==> src/rtl/capture_pkg.sv <==
// Shared types and helpers for the camera frame-capture write path.
package capture_pkg;

  typedef enum logic [1:0] {
    IDLE   = 2'd0,
    SYNC   = 2'd1,
    ACTIVE = 2'd2,
    DONE   = 2'd3
  } cap_state_e;

  localparam int FRAME_PIXELS_DEFAULT = 19200;

  // Keep the top bits of each RGB565 channel: {R[4:1], G[5:2], B[4:1]}.
  function automatic logic [11:0] rgb565_to_444(input logic [15:0] p);
    return {p[15:12], p[10:7], p[4:1]};
  endfunction

endpackage

==> src/rtl/edge_detect.sv <==
// Registered-history edge detector: compares the live input against its
// value on the previous clk edge.
module edge_detect (
  input  logic clk,
  input  logic rst,
  input  logic sig_i,
  output logic rise_o,
  output logic fall_o
);

  logic sig_q;

  always_ff @(posedge clk or negedge rst) begin
    if (!rst) sig_q <= 1'b0;
    else      sig_q <= sig_i;
  end

  assign rise_o = sig_i & ~sig_q;
  assign fall_o = ~sig_i & sig_q;

endmodule

==> src/rtl/frame_capture_writer.sv <==
// Camera byte stream -> RGB444 frame buffer writer, one frame per arm.
//   state  | meaning
//   IDLE   | disarmed, waiting for enable
//   SYNC   | armed, waiting for vsync to fall; counters held clear
//   ACTIVE | pairing bytes and writing pixels
//   DONE   | one-cycle frame_done, then back to IDLE
module frame_capture_writer
  import capture_pkg::*;
#(
  parameter int SRC_W        = 320,
  parameter int SRC_H        = 240,
  parameter int DECIM        = 1,
  parameter int ADDR_W       = 16,
  parameter int FRAME_PIXELS = FRAME_PIXELS_DEFAULT
) (
  input  logic              clk,
  input  logic              rst,
  input  logic              enable,
  input  logic              cam_vsync,
  input  logic              cam_href,
  input  logic              cam_byte_vld,
  input  logic [7:0]        cam_data,
  output logic [ADDR_W-1:0] capture_addr,
  output logic [11:0]       capture_data,
  output logic              capture_we,
  output logic              busy,
  output logic              frame_done
);

  localparam int X_W   = $clog2(SRC_W);
  localparam int Y_W   = $clog2(SRC_H);
  localparam int CNT_W = $clog2(FRAME_PIXELS + 1);

  cap_state_e        state_q, state_d;
  logic [X_W-1:0]    x_q, x_d;
  logic [Y_W-1:0]    y_q, y_d;
  logic              phase_q, phase_d;
  logic [7:0]        hi_q, hi_d;
  logic [CNT_W-1:0]  wcnt_q, wcnt_d;
  logic [ADDR_W-1:0] addr_q, addr_d;
  logic [11:0]       data_q, data_d;
  logic              we_q, we_d;

  logic vs_rise, vs_fall, href_fall, href_rise_unused;
  logic full, byte_ok, keep, store;

  edge_detect u_vs_edge (
    .clk    (clk),
    .rst    (rst),
    .sig_i  (cam_vsync),
    .rise_o (vs_rise),
    .fall_o (vs_fall)
  );

  edge_detect u_href_edge (
    .clk    (clk),
    .rst    (rst),
    .sig_i  (cam_href),
    .rise_o (href_rise_unused),
    .fall_o (href_fall)
  );

  assign full    = (wcnt_q == CNT_W'(FRAME_PIXELS));
  assign byte_ok = (state_q == ACTIVE) && cam_byte_vld && cam_href;
  assign keep    = (DECIM == 0) || (!x_q[0] && !y_q[0]);
  assign store   = byte_ok && phase_q && keep && !full;

  always_ff @(posedge clk or negedge rst) begin
    if (!rst) state_q <= IDLE;
    else      state_q <= state_d;
  end

  always_comb begin
    state_d = state_q;
    case (state_q)
      IDLE:    if (enable) state_d = SYNC;
      SYNC:    if (vs_fall) state_d = ACTIVE;
      ACTIVE:  if (vs_rise || full) state_d = DONE;
      DONE:    state_d = IDLE;
      default: state_d = IDLE;
    endcase
  end

  always_comb begin
    busy       = 1'b0;
    frame_done = 1'b0;
    case (state_q)
      SYNC, ACTIVE: busy = 1'b1;
      DONE:         frame_done = 1'b1;
      default:      ;
    endcase
  end

  always_comb begin
    x_d     = x_q;
    y_d     = y_q;
    phase_d = phase_q;
    hi_d    = hi_q;
    wcnt_d  = wcnt_q;
    addr_d  = addr_q;
    data_d  = data_q;
    we_d    = 1'b0;
    if (state_q == SYNC) begin
      x_d     = '0;
      y_d     = '0;
      phase_d = 1'b0;
      wcnt_d  = '0;
      addr_d  = '0;
    end else if (state_q == ACTIVE) begin
      // href low on its falling edge, so a byte in that cycle never reaches byte_ok
      if (href_fall) begin
        x_d     = '0;
        phase_d = 1'b0;
        if (y_q != '1) y_d = y_q + 1'b1;
      end
      if (byte_ok) begin
        phase_d = ~phase_q;
        if (!phase_q)      hi_d = cam_data;
        else if (x_q != '1) x_d = x_q + 1'b1;
      end
      if (store) begin
        we_d   = 1'b1;
        data_d = rgb565_to_444({hi_q, cam_data});
        addr_d = ADDR_W'(wcnt_q);
        wcnt_d = wcnt_q + 1'b1;
      end
    end
  end

  always_ff @(posedge clk or negedge rst) begin
    if (!rst) begin
      x_q     <= '0;
      y_q     <= '0;
      phase_q <= 1'b0;
      hi_q    <= '0;
      wcnt_q  <= '0;
      addr_q  <= '0;
      data_q  <= '0;
      we_q    <= 1'b0;
    end else begin
      x_q     <= x_d;
      y_q     <= y_d;
      phase_q <= phase_d;
      hi_q    <= hi_d;
      wcnt_q  <= wcnt_d;
      addr_q  <= addr_d;
      data_q  <= data_d;
      we_q    <= we_d;
    end
  end

  assign capture_addr = addr_q;
  assign capture_data = data_q;
  assign capture_we   = we_q;

endmodule

==> config.mk <==
export PLATFORM = ihp-sg13g2
export DESIGN_NAME = frame_capture_writer
export DESIGN_NICKNAME = d
export VERILOG_FILES = /design/src/rtl/capture_pkg.sv /design/src/rtl/edge_detect.sv /design/src/rtl/frame_capture_writer.sv
export SDC_FILE = /design/constraint.sdc
export NUM_CORES = 1
export LEC_CHECK = 0
export BUFFER_PORTS_ARGS = -buffer_cell sg13g2_buf_2
export CAP_MARGIN = 5
export CORE_ASPECT_RATIO = 1.5
export CORE_MARGIN = 24
export CORE_UTILIZATION = 35
export DETAILED_ROUTE_END_ITERATION = 12
export GPL_TIMING_DRIVEN = 0
export PLACE_DENSITY = 0.61
export RECOVER_POWER = 100
export SYNTH_ARGS = -nofsm -noshare
export SYNTH_HDL_FRONTEND = slang
export SYNTH_SLANG_ARGS = --single-unit
export TNS_END_PERCENT = 100
==> constraint.sdc <==
create_clock -name clk -period 1.1 [get_ports clk]
set_input_delay 0 -clock clk [delete_from_list [all_inputs] [get_ports clk]]
set_output_delay 0 -clock clk [all_outputs]
set_load 0.03 [all_outputs]
# Word level (Yosys, flattened, before mapping)
# Cells that the tools add are included.
word_totals:
  out_inout_bits: 31
  ff_bits: 74
  in_bits: 14
  latch_bits: 0
  memories: 0
  elab_cells: 83
  romBits: 0
  ram_bits: 0
op_classes:
  mux: 29
  bitwise: 8
  div: 0
  n_reduce_logical: 23
  n_lt_le_gt_ge: 0
  n_eq_ne: 9
  add_sub_neg: 3
  n_mul: 0
  shift: 0
op_table:
  columns: ["operator", "count"]
  rows:
  - ["$mux W9", 6]
  - ["$mux W16", 3]
  - ["$mux W15", 3]
  - ["$mux W8", 4]
  - ["$add A15 B1 Y15 const B", 1]
  - ["$eq A15 B15 Y1 const B", 1]
  - ["$add A9 B1 Y9 const B", 1]
  - ["$mux W1", 9]
  - ["$ne A9 B9 Y1 const B", 1]
  - ["$reduce_and A3 Y1", 3]
  - ["$add A8 B1 Y8 const B", 1]
  - ["$ne A8 B8 Y1 const B", 1]
  - ["$pmux W2 S4", 1]
  - ["$reduce_bool A2 Y1", 4]
  - ["$logic_and A1 B1 Y1", 6]
  - ["$mux W2", 3]
  - ["$not A1 Y1", 5]
  - ["$eq A2 B2 Y1 const B", 2]
  - ["$ne A2 B1 Y1 const B", 2]
  - ["$reduce_and A2 Y1", 2]
  - ["$reduce_and A4 Y1", 1]
  - ["$and A1 B1 Y1", 3]
  - ["$logic_not A1 Y1", 3]
  - ["$reduce_bool A3 Y1", 1]
  - ["5 further kinds", 5]

# Depth between registers and ports, before layout
# Gate-level depths: netlist of run 1.
logic_depth:
  ltp_word: 9
  mapped_depth: 8
  depth_no_buf: 5

# Cells and area by module
# Synthesis of run 1 repeated with hierarchy kept, for this count alone.
hier_totals:
  cells_unflattened: 334
  hier_area_um2: 6165.3
by_module_without_submodules:
  columns: ["module", "seq_area_each_um2", "n_inst", "area_each_um2", "cells_each"]
  rows:
  - ["frame_capture_writer", 3429.2, 1, 6031.0, 328]
  - ["edge_detect", 49.0, 2, 67.1, 3]

# Least setup slack after synthesis of run 1
# Ideal clock, no wire load.
synth_timing:
  kind: "register to register"
  from: "reg wcnt_q[1]"
  to: "reg wcnt_q[12]"
  slack_ns: -0.102
  required_time_ns: 0.974
  synth_period_minus_slack_ns: 1.202
  path_buffers: 1
  setup_time_ns: 0.126
  stages_incl_launch_ff: 7
  t_arrival_ns: 1.077
  cell_sequence: "dfrbpq_1 > and4_1 > and3_1 > buf_2 > nand4_1 > or3_1 > a21oi_1"
synth_between:
  elab_chain_cells: 5
  elab_cells_between_ends: 9
  classes_between: "add/sub (1); eq/ne (1); mux (3); reduce/logical (4)"
synth_rtl:
  columns: ["item", "line_no", "rtl"]
  rows:
  - ["start, declared", "frame_capture_writer.sv:39", "logic [CNT_W-1:0] wcnt_q, wcnt_d;"]
  - ["start signal, assigned", "frame_capture_writer.sv:145", "wcnt_q <= wcnt_d;"]
  - ["parallel branches: the longest is 5 deep, another holds $add A15 B1 Y15", null, null]
# Several ways; the timed one is not identified. The select of a mux whose other input is x is not followed.
# A chain may end at the register's enable or synchronous reset.

# Final worst setup path of run 1
layout_timing:
  from: "reg state_q[1]"
  to: "reg wcnt_q[5]"
layout_between:
  elab_chain_cells: 8
  elab_cells_between_ends: 11
  classes_between: "eq/ne (2); mux (1); reduce/logical (8)"
layout_rtl:
  columns: ["item", "line_no", "rtl"]
  rows:
  - ["start, declared", "frame_capture_writer.sv:34", "cap_state_e state_q, state_d;"]
  - ["start signal, assigned", "frame_capture_writer.sv:70", "else state_q <= state_d;"]
  - ["$eq A2 B2 Y1", "frame_capture_writer.sv:64, frame_capture_writer.sv:109", null]
  - ["$logic_and A1 B1 Y1 (2 in a row)", "frame_capture_writer.sv:64", "assign byte_ok = (state_q == ACTIVE) && cam_byte_vld && cam_href;"]
  - ["$logic_and A1 B1 Y1 (3 in a row)", "frame_capture_writer.sv:66", "assign store = byte_ok && phase_q && keep && !full;"]
  - ["$reduce_bool A2 Y1 (no source line)", null, null]
  - ["$reduce_and A2 Y1 (no source line)", null, null]
# Parallel ways exist; a longest one is shown, timed or not.

==> flow_summary.yaml, run 1 <==
drt:
  wire_per_inst_um: 25.6
  drt-initial-drc-count: 138
  drtAntennaViolNets: 0
  drc: 0
  first_pass_iters: 4
  avgViaCountPerCell: 5.96
  totalWireLength_mm: 12.8
  num_vias: 2981
power_and_ir_drop:
  switching_share_pct: 21.2
  peakVddDrop_v: 0.0146
  p_switching_mw: 1.87
  combPwrFrac_pct: 18.4
  powerDensity_mw_per_mm2: 1020
  post-layout-total-power_mw: 8.86
  cell_internal_pwr_mw: 6.99
  seq_power_share_pct: 45.8
  p_clk_share_pct: 35.8
  p_leak_nw: 567
die:
  initial_core_util_pct: 36.5
  rows: 41
  ios: 45
  die_w_um: 155
  taps: 0
  die_h_um: 209
  core_area_mm2: 0.0166
  die_area_mm2: 0.0325
timing:
  setup_slack_ns: -0.134
  drv_slew: 0
  fanout_violations: 1
  holdWs_ns: 0.0760
  period_share_pct: 112
  worst_slew_pin_slew_ns: 0.243
  skew_ns: 0.0133
  hold_violations: 0
  period_needed_ns: 1.23
  relSlewSlack_pct: 90.3
  max_freq_ghz: 0.810
  rsz0062_at_grt: "true"
  setup_viol: 31
layout:
  nNetsFinal: 502
  syn2layout_area_growth_pct: 43.4
  final_layout_size_suffix_gt1_share_pct: 21.6
  finalNonFillerCells: 500
  n_antenna_cell: 0
  fillers: 910
  design_area_mm2: 0.00868
clock_tree:
  cts_made_buffers: 17
  cts.sinks: 72
  clk_latency_ns: 0.30
  cts_tree: "done"
  htreeDepth: 4
  cts.path.max_buffers: 2
  clockRootBuffer: "buf_8"
  clk_pin_slew_ns: 0.03
synth:
  synthTopCellsByArea: "dfrbpq_1 (58%), mux2_1 (6.0%), o21ai_1 (5.5%), nand2_1 (5.4%), nor2_1 (3.6%)"
  yosys-top-cells-count: "dfrbpq_1 (72), nand2_1 (45), o21ai_1 (37)"
  synth_cells: 332
  synthMostInstantiatedCell: "dfrbpq_1"
  synth-warning-count: 1
  synth_top_area_share_pct: 58.3
  yosysUniqueCellTypes: 29
  yosys.area.top_type: "dfrbpq_1"
  ys_seq_area_share_pct: 58.3
  syn_area_per_cell_um2: 18.2
  synth_flop_cell: "dfrbpq_1"
  synthesis.nets: 346
  synth_area_mm2: 0.00605
  synth_seq_cells: 72
critical_path:
  slowest_stage: "dfrbpq_2"
  r2r_end: "wcnt_q[5]"
  worst_r2r_path_depth: 9
  crit_fanout: 6
  crit_required_ns: 1.27
  crit_type: "register to register"
  cp_data_arrival_time_ns: 1.41
  crit_path_cell_trace: "buf_8, nor2b_2, nand4_1, a21oi_1, buf_2, buf_8, buf_1, nand3_1, mux2_1"
  cp_slowest_stage_delay_ns: 0.19
  end_kind: "register"
  crit_top_cell: "buf_8"
  r2r_slack_ns: -0.13
  worst_setup_path_start_kind: "register"
  critPathLaunch: "state_q[1]"
  r2r_start: "state_q[1]"
grt:
  overflow: 0
  grt_first_pass_wirelength_mm: 19.4
  antenna_found_initial: 0
  grt_pass1_vias: 3000
  grt_usage_pct: 5.33
  grt_max_degree: 17
status:
  violations: "fanout limit, setup timing"
  status: "finished with violations"
worst_hold_path:
  hold_path.class: "input port to asynchronous set/reset pin"
placement:
  dp_hpwl_mm: 8.67
  place_inst: 398
  placed_area_mm2: 0.00666
  port_buffers: 43
  gp_congestion: 0.511
job:
  cap_violations: 0
-- layout by cell type, fill, tap and decap left out, types with 2 or more instances in the layout --
cell,instances
nor2_1,25
buf_2,17
and2_1,6
buf_8,17
a21oi_2,2
and3_1,5
xnor2_1,2
nand2b_1,8
nor2b_1,3
nand2_2,9
o21ai_1,37
and4_1,2
nor3_2,5
nor2_2,5
nand3_1,18
or3_1,3
dfrbpq_1,56
mux2_1,20
buf_16,22
inv_1,15
nand2_1,36
nand2b_2,2
dfrbpq_2,16
or2_1,2
nor3_1,3
a21oi_1,15
xor2_1,8
nand4_1,8
nor4_2,4
dlygate4sd3_1,11
buf_4,4
buf_1,104
-- kinds of logic after synthesis --
logic type	after synthesis	share of synthesized area (%)
mux	20	5.99
buf+inv	23	2.91
simple gates	150	21.8
flops	72	58.3
other cells	1	0.120
compound gates	56	8.51
xor+xnor	10	2.40
-- per-layer routing --
layer	part of all wire, %	vias to the layer above	GRT usage (%)	wire length, µm
Metal1	-	1542	-	-
Metal2	57	1385	13.9	7250
Metal3	40	54	7.98	5150
Metal4	3.0	0	0	390
Metal5	0	-	0	0
-- stage by stage --
| stage | setup slack, ns | utilization (%) | setup TNS (ns) |
|---|---|---|---|
| floorplan | -0.0614 | - | -0.111 |
| CTS | -0.0627 | 49.6 | -1.21 |
| finish | -0.134 | 52.3 | -1.55 |
| detailed placement | -0.685 | 40.1 | -25.02 |
| global placement | -0.254 | 39.1 | -8.08 |
| global route | -0.156 | 52.3 | -3.77 |
-- power by group through the flow --
stage | Clock [mW] | Sequential (mW) | Combinational (mW)
finish | 3.17 | 4.06 | 1.64
global route | 3.33 | 4.09 | 1.76
CTS | 3.21 | 4.06 | 1.51
detailed placement | 0 | 4.09 | 1.08
global placement | 0 | 4.08 | 1.01
floorplan | 0 | 4.16 | 0.568
-- worst max-delay path, delay by kind of cell (launching register included) --
family / cells / cell delay (ns)
flops: 1 / 0.19
compound gates: 1 / 0.09
buf+inv: 4 / 0.35
simple gates: 3 / 0.34
mux: 1 / 0.16
-- worst max-delay path by stage --
stage,endpoint,slack (ns),depth (start not counted)
final,wcnt_q[5],-0.13,9
after detailed placement,capture_data[2],-0.68,10
after floorplan,wcnt_q[12],-0.06,6
after CTS,capture_addr[12],-0.06,10
after global routing,wcnt_q[5],-0.16,9
after global placement,wcnt_q[14],-0.25,6
-- cell type report --
class	instances	area (µm²)	share of cell area, %
Buffer	10	180	2.07
Timing Repair Buffer	142	1570	18.1
Inverter	8	45.4	0.522
Sequential cell	72	3560	41.0
Clock inverter	8	43.5	0.502
Multi-Input combinational cell	236	2480	28.6
Tie cell	1	7.26	0.0836
Clock buffer	23	793	9.13
-- flip-flops by register name, indices dropped and copies added, names as in the netlist --
register and cells:
u_href_edge.sig_q 1, phase_q 1, capture_data 12, y_q 8
hi_q 7, capture_addr 15, state_q 2, u_vs_edge.sig_q 1
wcnt_q 15, capture_we 1, x_q 9
-- repair_timing --
action,CTS,global route
gates resized for setup,52,48
pin swaps,19,39
endpoints found under the hold margin,17,0
hold buffers,11,0
setup buffers,36,32
setup endpoints to repair,67,60
Power figures use the tool's default switching activity.
==> run 2, diff against run 1 <==
- CORE_UTILIZATION: 35 -> 52
- PLACE_DENSITY: 0.61 -> 0.83
- RECOVER_POWER: 100 -> unset
==> run 2 against run 1 <==
Against the previous run: the run still ends with fanout limit, setup timing unresolved; clock power decreased by 39%; sequential power about the same; wire length increased by 28%; hold slack improved by 0.069 ns; combinational power increased by 7%; register-to-register slack got worse by 0.08 ns; sequential share of layout area increased by 0.58 points; critical path type unchanged; non-clock buffer count increased by 7.
==> flow_summary.yaml, run 2 (synthesis results as in run 1) <==
status:
  status: "finished with violations"
  violations: "fanout limit, setup timing"
critical_path:
  cp_slowest_stage_delay_ns: 0.21
  crit_fanout: 5
  end_kind: "register"
  cp_data_arrival_time_ns: 1.53
  crit_family: "simple AND/OR/NAND/NOR gates"
  crit_top_cell: "buf_8"
  crit_path_cell_trace: "nand2b_2, buf_8, nor3_2, buf_2, buf_8, buf_8, nand4_1, xor2_1, nor2_1"
  slowest_stage: "dfrbpq_2"
  r2r_slack_ns: -0.22
  r2r_end: "wcnt_q[9]"
  worst_setup_path_start_kind: "register"
  r2r_start: "state_q[0]"
  worst_r2r_path_depth: 9
  crit_type: "register to register"
  worstPathBufferInverterCount: 4
  crit_required_ns: 1.31
grt:
  overflow: 0
  gr-max-usage-layer: "Metal2"
  grt_first_pass_wirelength_mm: 20.9
  use_metal2_pct: 21.3
  grt_max_degree: 17
  grt_usage_pct: 7.66
  grt_pass1_vias: 3026
  metal3_usage_pct: 9.72
  antenna_found_initial: 0
  grt_use_metal4_pct: 0.762
timing:
  skew_ns: 0.00599
  drv_slew: 0
  fanout_violations: 1
  period_share_pct: 120
  holdWs_ns: 0.145
  setup_slack_ns: -0.217
  period_needed_ns: 1.32
  rsz0062_at_grt: "true"
  hold_violations: 0
  worst_slew_pin_slew_ns: 0.260
  setup_viol: 54
  relSlewSlack_pct: 89.6
  max_freq_ghz: 0.759
worst_hold_path:
  hold_depth: 2
  hold_end: "u_vs_edge.sig_q"
  hp-start: "cam_vsync"
  hold_path.class: "input port to register"
clock_tree:
  cts.path.max_buffers: 2
  clk_latency_ns: 0.34
  clockRootBuffer: "buf_4"
  cts_tree: "done"
  htreeDepth: 4
  cts.sinks: 72
  clk_pin_slew_ns: 0.03
  cts_made_buffers: 17
drt:
  totalWireLength_mm: 16.4
  wire_per_inst_um: 32.5
  drtAntennaViolNets: 0
  avgViaCountPerCell: 6.81
  drt-initial-drc-count: 298
  drc: 0
  num_vias: 3447
  first_pass_iters: 5
layout:
  final_common_cell: "buf_1"
  n_antenna_cell: 0
  final_layout_size_suffix_gt1_share_pct: 27.3
  syn2layout_area_growth_pct: 41.0
  seq_area_mm2: 0.00355
  multi_input_area_mm2: 0.00250
  fillers: 416
  nNetsFinal: 509
  final_util_pct: 75.6
  finalNonFillerCells: 506
  final_cell_mix: "buf_1 (73), dfrbpq_1 (61), buf_2 (55)"
die:
  ios: 45
  die_w_um: 136
  core_area_mm2: 0.0113
  taps: 0
  die_h_um: 180
  die_area_mm2: 0.0245
  initial_core_util_pct: 53.6
  rows: 34
placement:
  dp_hpwl_mm: 8.44
  port_buffers: 43
  gp_congestion: 0.486
  place_inst: 398
power_and_ir_drop:
  powerDensity_mw_per_mm2: 909
  p_leak_nw: 258
  peakVddDrop_v: 0.00946
job:
  cap_violations: 0
==> run 2: cell count changes in the layout (fill, tap and decap cells not counted), sizes merged <==
cell         delta
dlygate4sd3     +2
buf             +4
==> run 2: worst max-delay path by stage <==
stage	start	end	slack [ns]	cells after the start
final	state_q[0]	wcnt_q[9]	-0.22	9
after global routing	state_q[0]	wcnt_q[9]	-0.31	9
after CTS	state_q[1]	capture_data[8]	-0.10	9
after detailed placement	state_q[1]	capture_data[9]	-0.72	10
after global placement	state_q[0]	wcnt_q[14]	-0.22	6
after floorplan	wcnt_q[2]	wcnt_q[12]	-0.06	6
==> run 2: layout make-up <==
| class | instances | share of cell area (%) |
|---|---|---|
| multi-input combinational | 236 | 29.3 |
| inverter | 8 | 0.510 |
| clock buffer | 22 | 5.01 |
| clock inverter | 8 | 0.510 |
| buffer | 11 | 3.57 |
| tie | 1 | 0.0850 |
| sequential | 72 | 41.5 |
| timing repair buffer | 148 | 19.5 |
==> run 2: layer usage <==
metal   routed length (µm)  vias to the layer above
Metal2                8680                     1619
Metal5                  52                        -
Metal4                2240                       10
Metal1                   -                     1538
Metal3                5460                      280
==> run 2: report_power, final <==
group	switching (mW)	internal, mW
Sequential	0.139	3.94
Clock	0.760	1.17
Combinational	0.936	0.816
Total	1.83	5.93
==> run 2: metrics by stage <==
step	cell area, µm²	power (mW)	worst slack, ns	setup TNS, ns
2_1_floorplan	6100	4.73	-0.0614	-0.111
3_3_place_gp	6490	5.07	-0.220	-5.96
3_5_place_dp	6660	5.16	-0.718	-26.42
4_1_cts	8020	7.52	-0.102	-2.12
5_1_grt	8540	8.03	-0.309	-8.84
6_report	8540	7.76	-0.217	-5.38
==> run 2: what timing repair did <==
item                                    4_1_cts  5_1_grt
setup buffers                                42       31
hold endpoints to repair                     19        0
hold buffers                                 13        0
pin swaps                                    21       35
resized for setup                            57       41
endpoints found under the setup margin       67       67
==> run 3, diff against run 2 <==
- CORE_UTILIZATION: 52 -> 57
- PLACE_DENSITY: 0.83 -> 0.86
- clock period: 1.1 -> 1.45 ns (I/O delays scaled with it)
==> run 3 against run 2 <==
Against the previous run: core utilization fell by 2.6 points; largest power group unchanged; hold slack got worse by 0.010 ns; clock skew fell by 0.0015 ns; highest routed layer unchanged; register-to-register slack improved by 0.29 ns; combinational power fell by 48%; sequential share of layout area rose by 6.0 points; final area fell by 13%; setup slack improved by 0.29 ns; power fell by 31%; via count fell by 18%; the flow finishes with violations (fanout limit).
==> flow_summary.yaml, run 3 (synthesis results as in run 1) <==
grt:
  grt_max_degree: 17
  grt_first_pass_wirelength_mm: 19.0
  overflow: 0
  grt_pass1_vias: 2844
  grt_usage_pct: 7.33
  antenna_found_initial: 0
critical_path:
  crit_required_ns: 1.64
  cp_slowest_stage_delay_ns: 0.19
  crit_fanout: 8
  slowest_stage: "dfrbpq_1"
  worst_r2r_path_depth: 11
  crit_path_cell_trace: "buf_8, buf_4, nor2b_2, nand4_1, a21oi_1, buf_2, buf_8, buf_2, buf_8, nand2_1, o21ai_1"
  crit_top_cell: "buf_8"
  end_kind: "register"
  worst_setup_path_start_kind: "register"
  cp_data_arrival_time_ns: 1.57
  crit_type: "register to register"
timing:
  worst_slew_pin_slew_ns: 0.374
  max_freq_ghz: 0.724
  fin_tns_setup_ns: 0
  relSlewSlack_pct: 85.1
  drv_slew: 0
  fanout_violations: 1
  period_needed_ns: 1.38
  hold_violations: 0
  period_share_pct: 95.3
  rsz0062_at_grt: "false"
  setup_viol: 0
  skew_ns: 0.00445
clock_tree:
  htreeDepth: 4
  cts.path.max_buffers: 2
  clk_pin_slew_ns: 0.03
  cts_tree: "done"
  clk_latency_ns: 0.33
  clockRootBuffer: "buf_4"
  cts_made_buffers: 17
  cts.sinks: 72
drt:
  dr_wl_metal3_mm: 4.60
  drc: 0
  drtAntennaViolNets: 0
  drt-initial-drc-count: 233
  route.metal4.wl_um: 624
  wl_metal2_mm: 6.69
  avgViaCountPerCell: 6.46
  first_pass_iters: 4
  num_vias: 2843
  wire_per_inst_um: 27.2
  totalWireLength_mm: 11.9
layout:
  final_layout_size_suffix_gt1_share_pct: 19.5
  multi_input_area_mm2: 0.00239
  final_common_cell: "dfrbpq_1"
  syn2layout_area_growth_pct: 22.6
  fillers: 435
  nNetsFinal: 448
  final_cell_mix: "dfrbpq_1 (72), buf_2 (52), nand2_1 (45)"
  seq_area_mm2: 0.00353
  final_util_pct: 73.1
  n_antenna_cell: 0
die:
  taps: 0
  die_w_um: 132
  rows: 32
  die_h_um: 174
  ios: 45
  core_area_mm2: 0.0102
  initial_core_util_pct: 59.6
  die_area_mm2: 0.0230
worst_hold_path:
  hold_path.class: "input port to asynchronous set/reset pin"
status:
  status: "finished with violations"
  violations: "fanout limit"
job:
  cap_violations: 0
power_and_ir_drop:
  cell_internal_pwr_mw: 4.20
  seq_power_share_pct: 57.4
  combPwrFrac_pct: 17.0
  peakVddDrop_v: 0.00690
  p_leak_nw: 223
  switching_share_pct: 21.6
  p_clk_share_pct: 25.6
  powerDensity_mw_per_mm2: 721
  p_switching_mw: 1.15
placement:
  gp_congestion: 0.514
  dp_hpwl_mm: 8.84
  port_buffers: 43
run 3: area by class of cell:
cell class                      instances  area share [%]
Timing Repair Buffer                   84            12.0
Inverter                                8           0.587
Clock inverter                          8           0.587
Tie cell                                1          0.0978
Clock buffer                           17            5.28
Buffer                                 14            1.76
Sequential cell                        72            47.5
Multi-Input combinational cell        236            32.1
run 3: what timing repair did:
action                                  CTS  global route
setup buffers                             3             2
resized for setup                        19             8
hold endpoints to repair                 17             0
pin swaps                                 1             1
hold buffers                             12             0
endpoints found under the setup margin   42            32
run 3: power groups by stage:
stage	combinational, mW	sequential, mW	clock, mW
2_1_floorplan	0.426	3.15	0
3_3_place_gp	0.739	3.09	0
3_5_place_dp	0.814	3.10	0
4_1_cts	0.900	3.07	1.39
5_1_grt	0.990	3.09	1.48
6_report	0.907	3.07	1.37
run 3: worst max-delay path: cells and delay by family (launching register included):
kind                   cells  cell delay [ns]
DFF                        1             0.19
AOI/OAI and AO/OA          2             0.17
buffers and inverters      6             0.59
and+or+nand+nor            3             0.30
run 3: final timing paths:
| kind | slack, ns | from | end |
|---|---|---|---|
| max | 0.07 | state_q[1] | capture_addr[1] |
| min | 0.13 | rst | capture_addr[7] |
| max reg2reg | 0.07 | state_q[1] | capture_addr[1] |
| min reg2reg | 0.29 | x_q[6] | x_q[6] |
| max in group asynchronous | 0.97 | rst | capture_data[3] |
| min in group clk | 0.15 | cam_vsync | u_vs_edge.sig_q |
run 3: metrics by stage:
stage | worst slack (ns) | instances | total power [mW] | hold slack (ns) | cell area, µm²
5_1_grt | 0.00755 | 440 | 5.56 | 0.133 | 7420
3_5_place_dp | -0.367 | 399 | 3.92 | 0.107 | 6620
4_1_cts | 0.00420 | 439 | 5.37 | 0.127 | 7350
2_1_floorplan | 0.248 | 332 | 3.58 | 0.0322 | 6050
6_report | 0.0684 | 440 | 5.35 | 0.135 | 7420
3_3_place_gp | 0.0462 | 375 | 3.83 | 0.106 | 6440
run 3: per-layer routing:
layer	vias up	global-route usage (%)	share of wire, %
Metal3	93	9.63	39
Metal2	1336	20.8	56
Metal5	-	0	0.21
Metal4	2	0.177	5.2
Metal1	1412	-	-
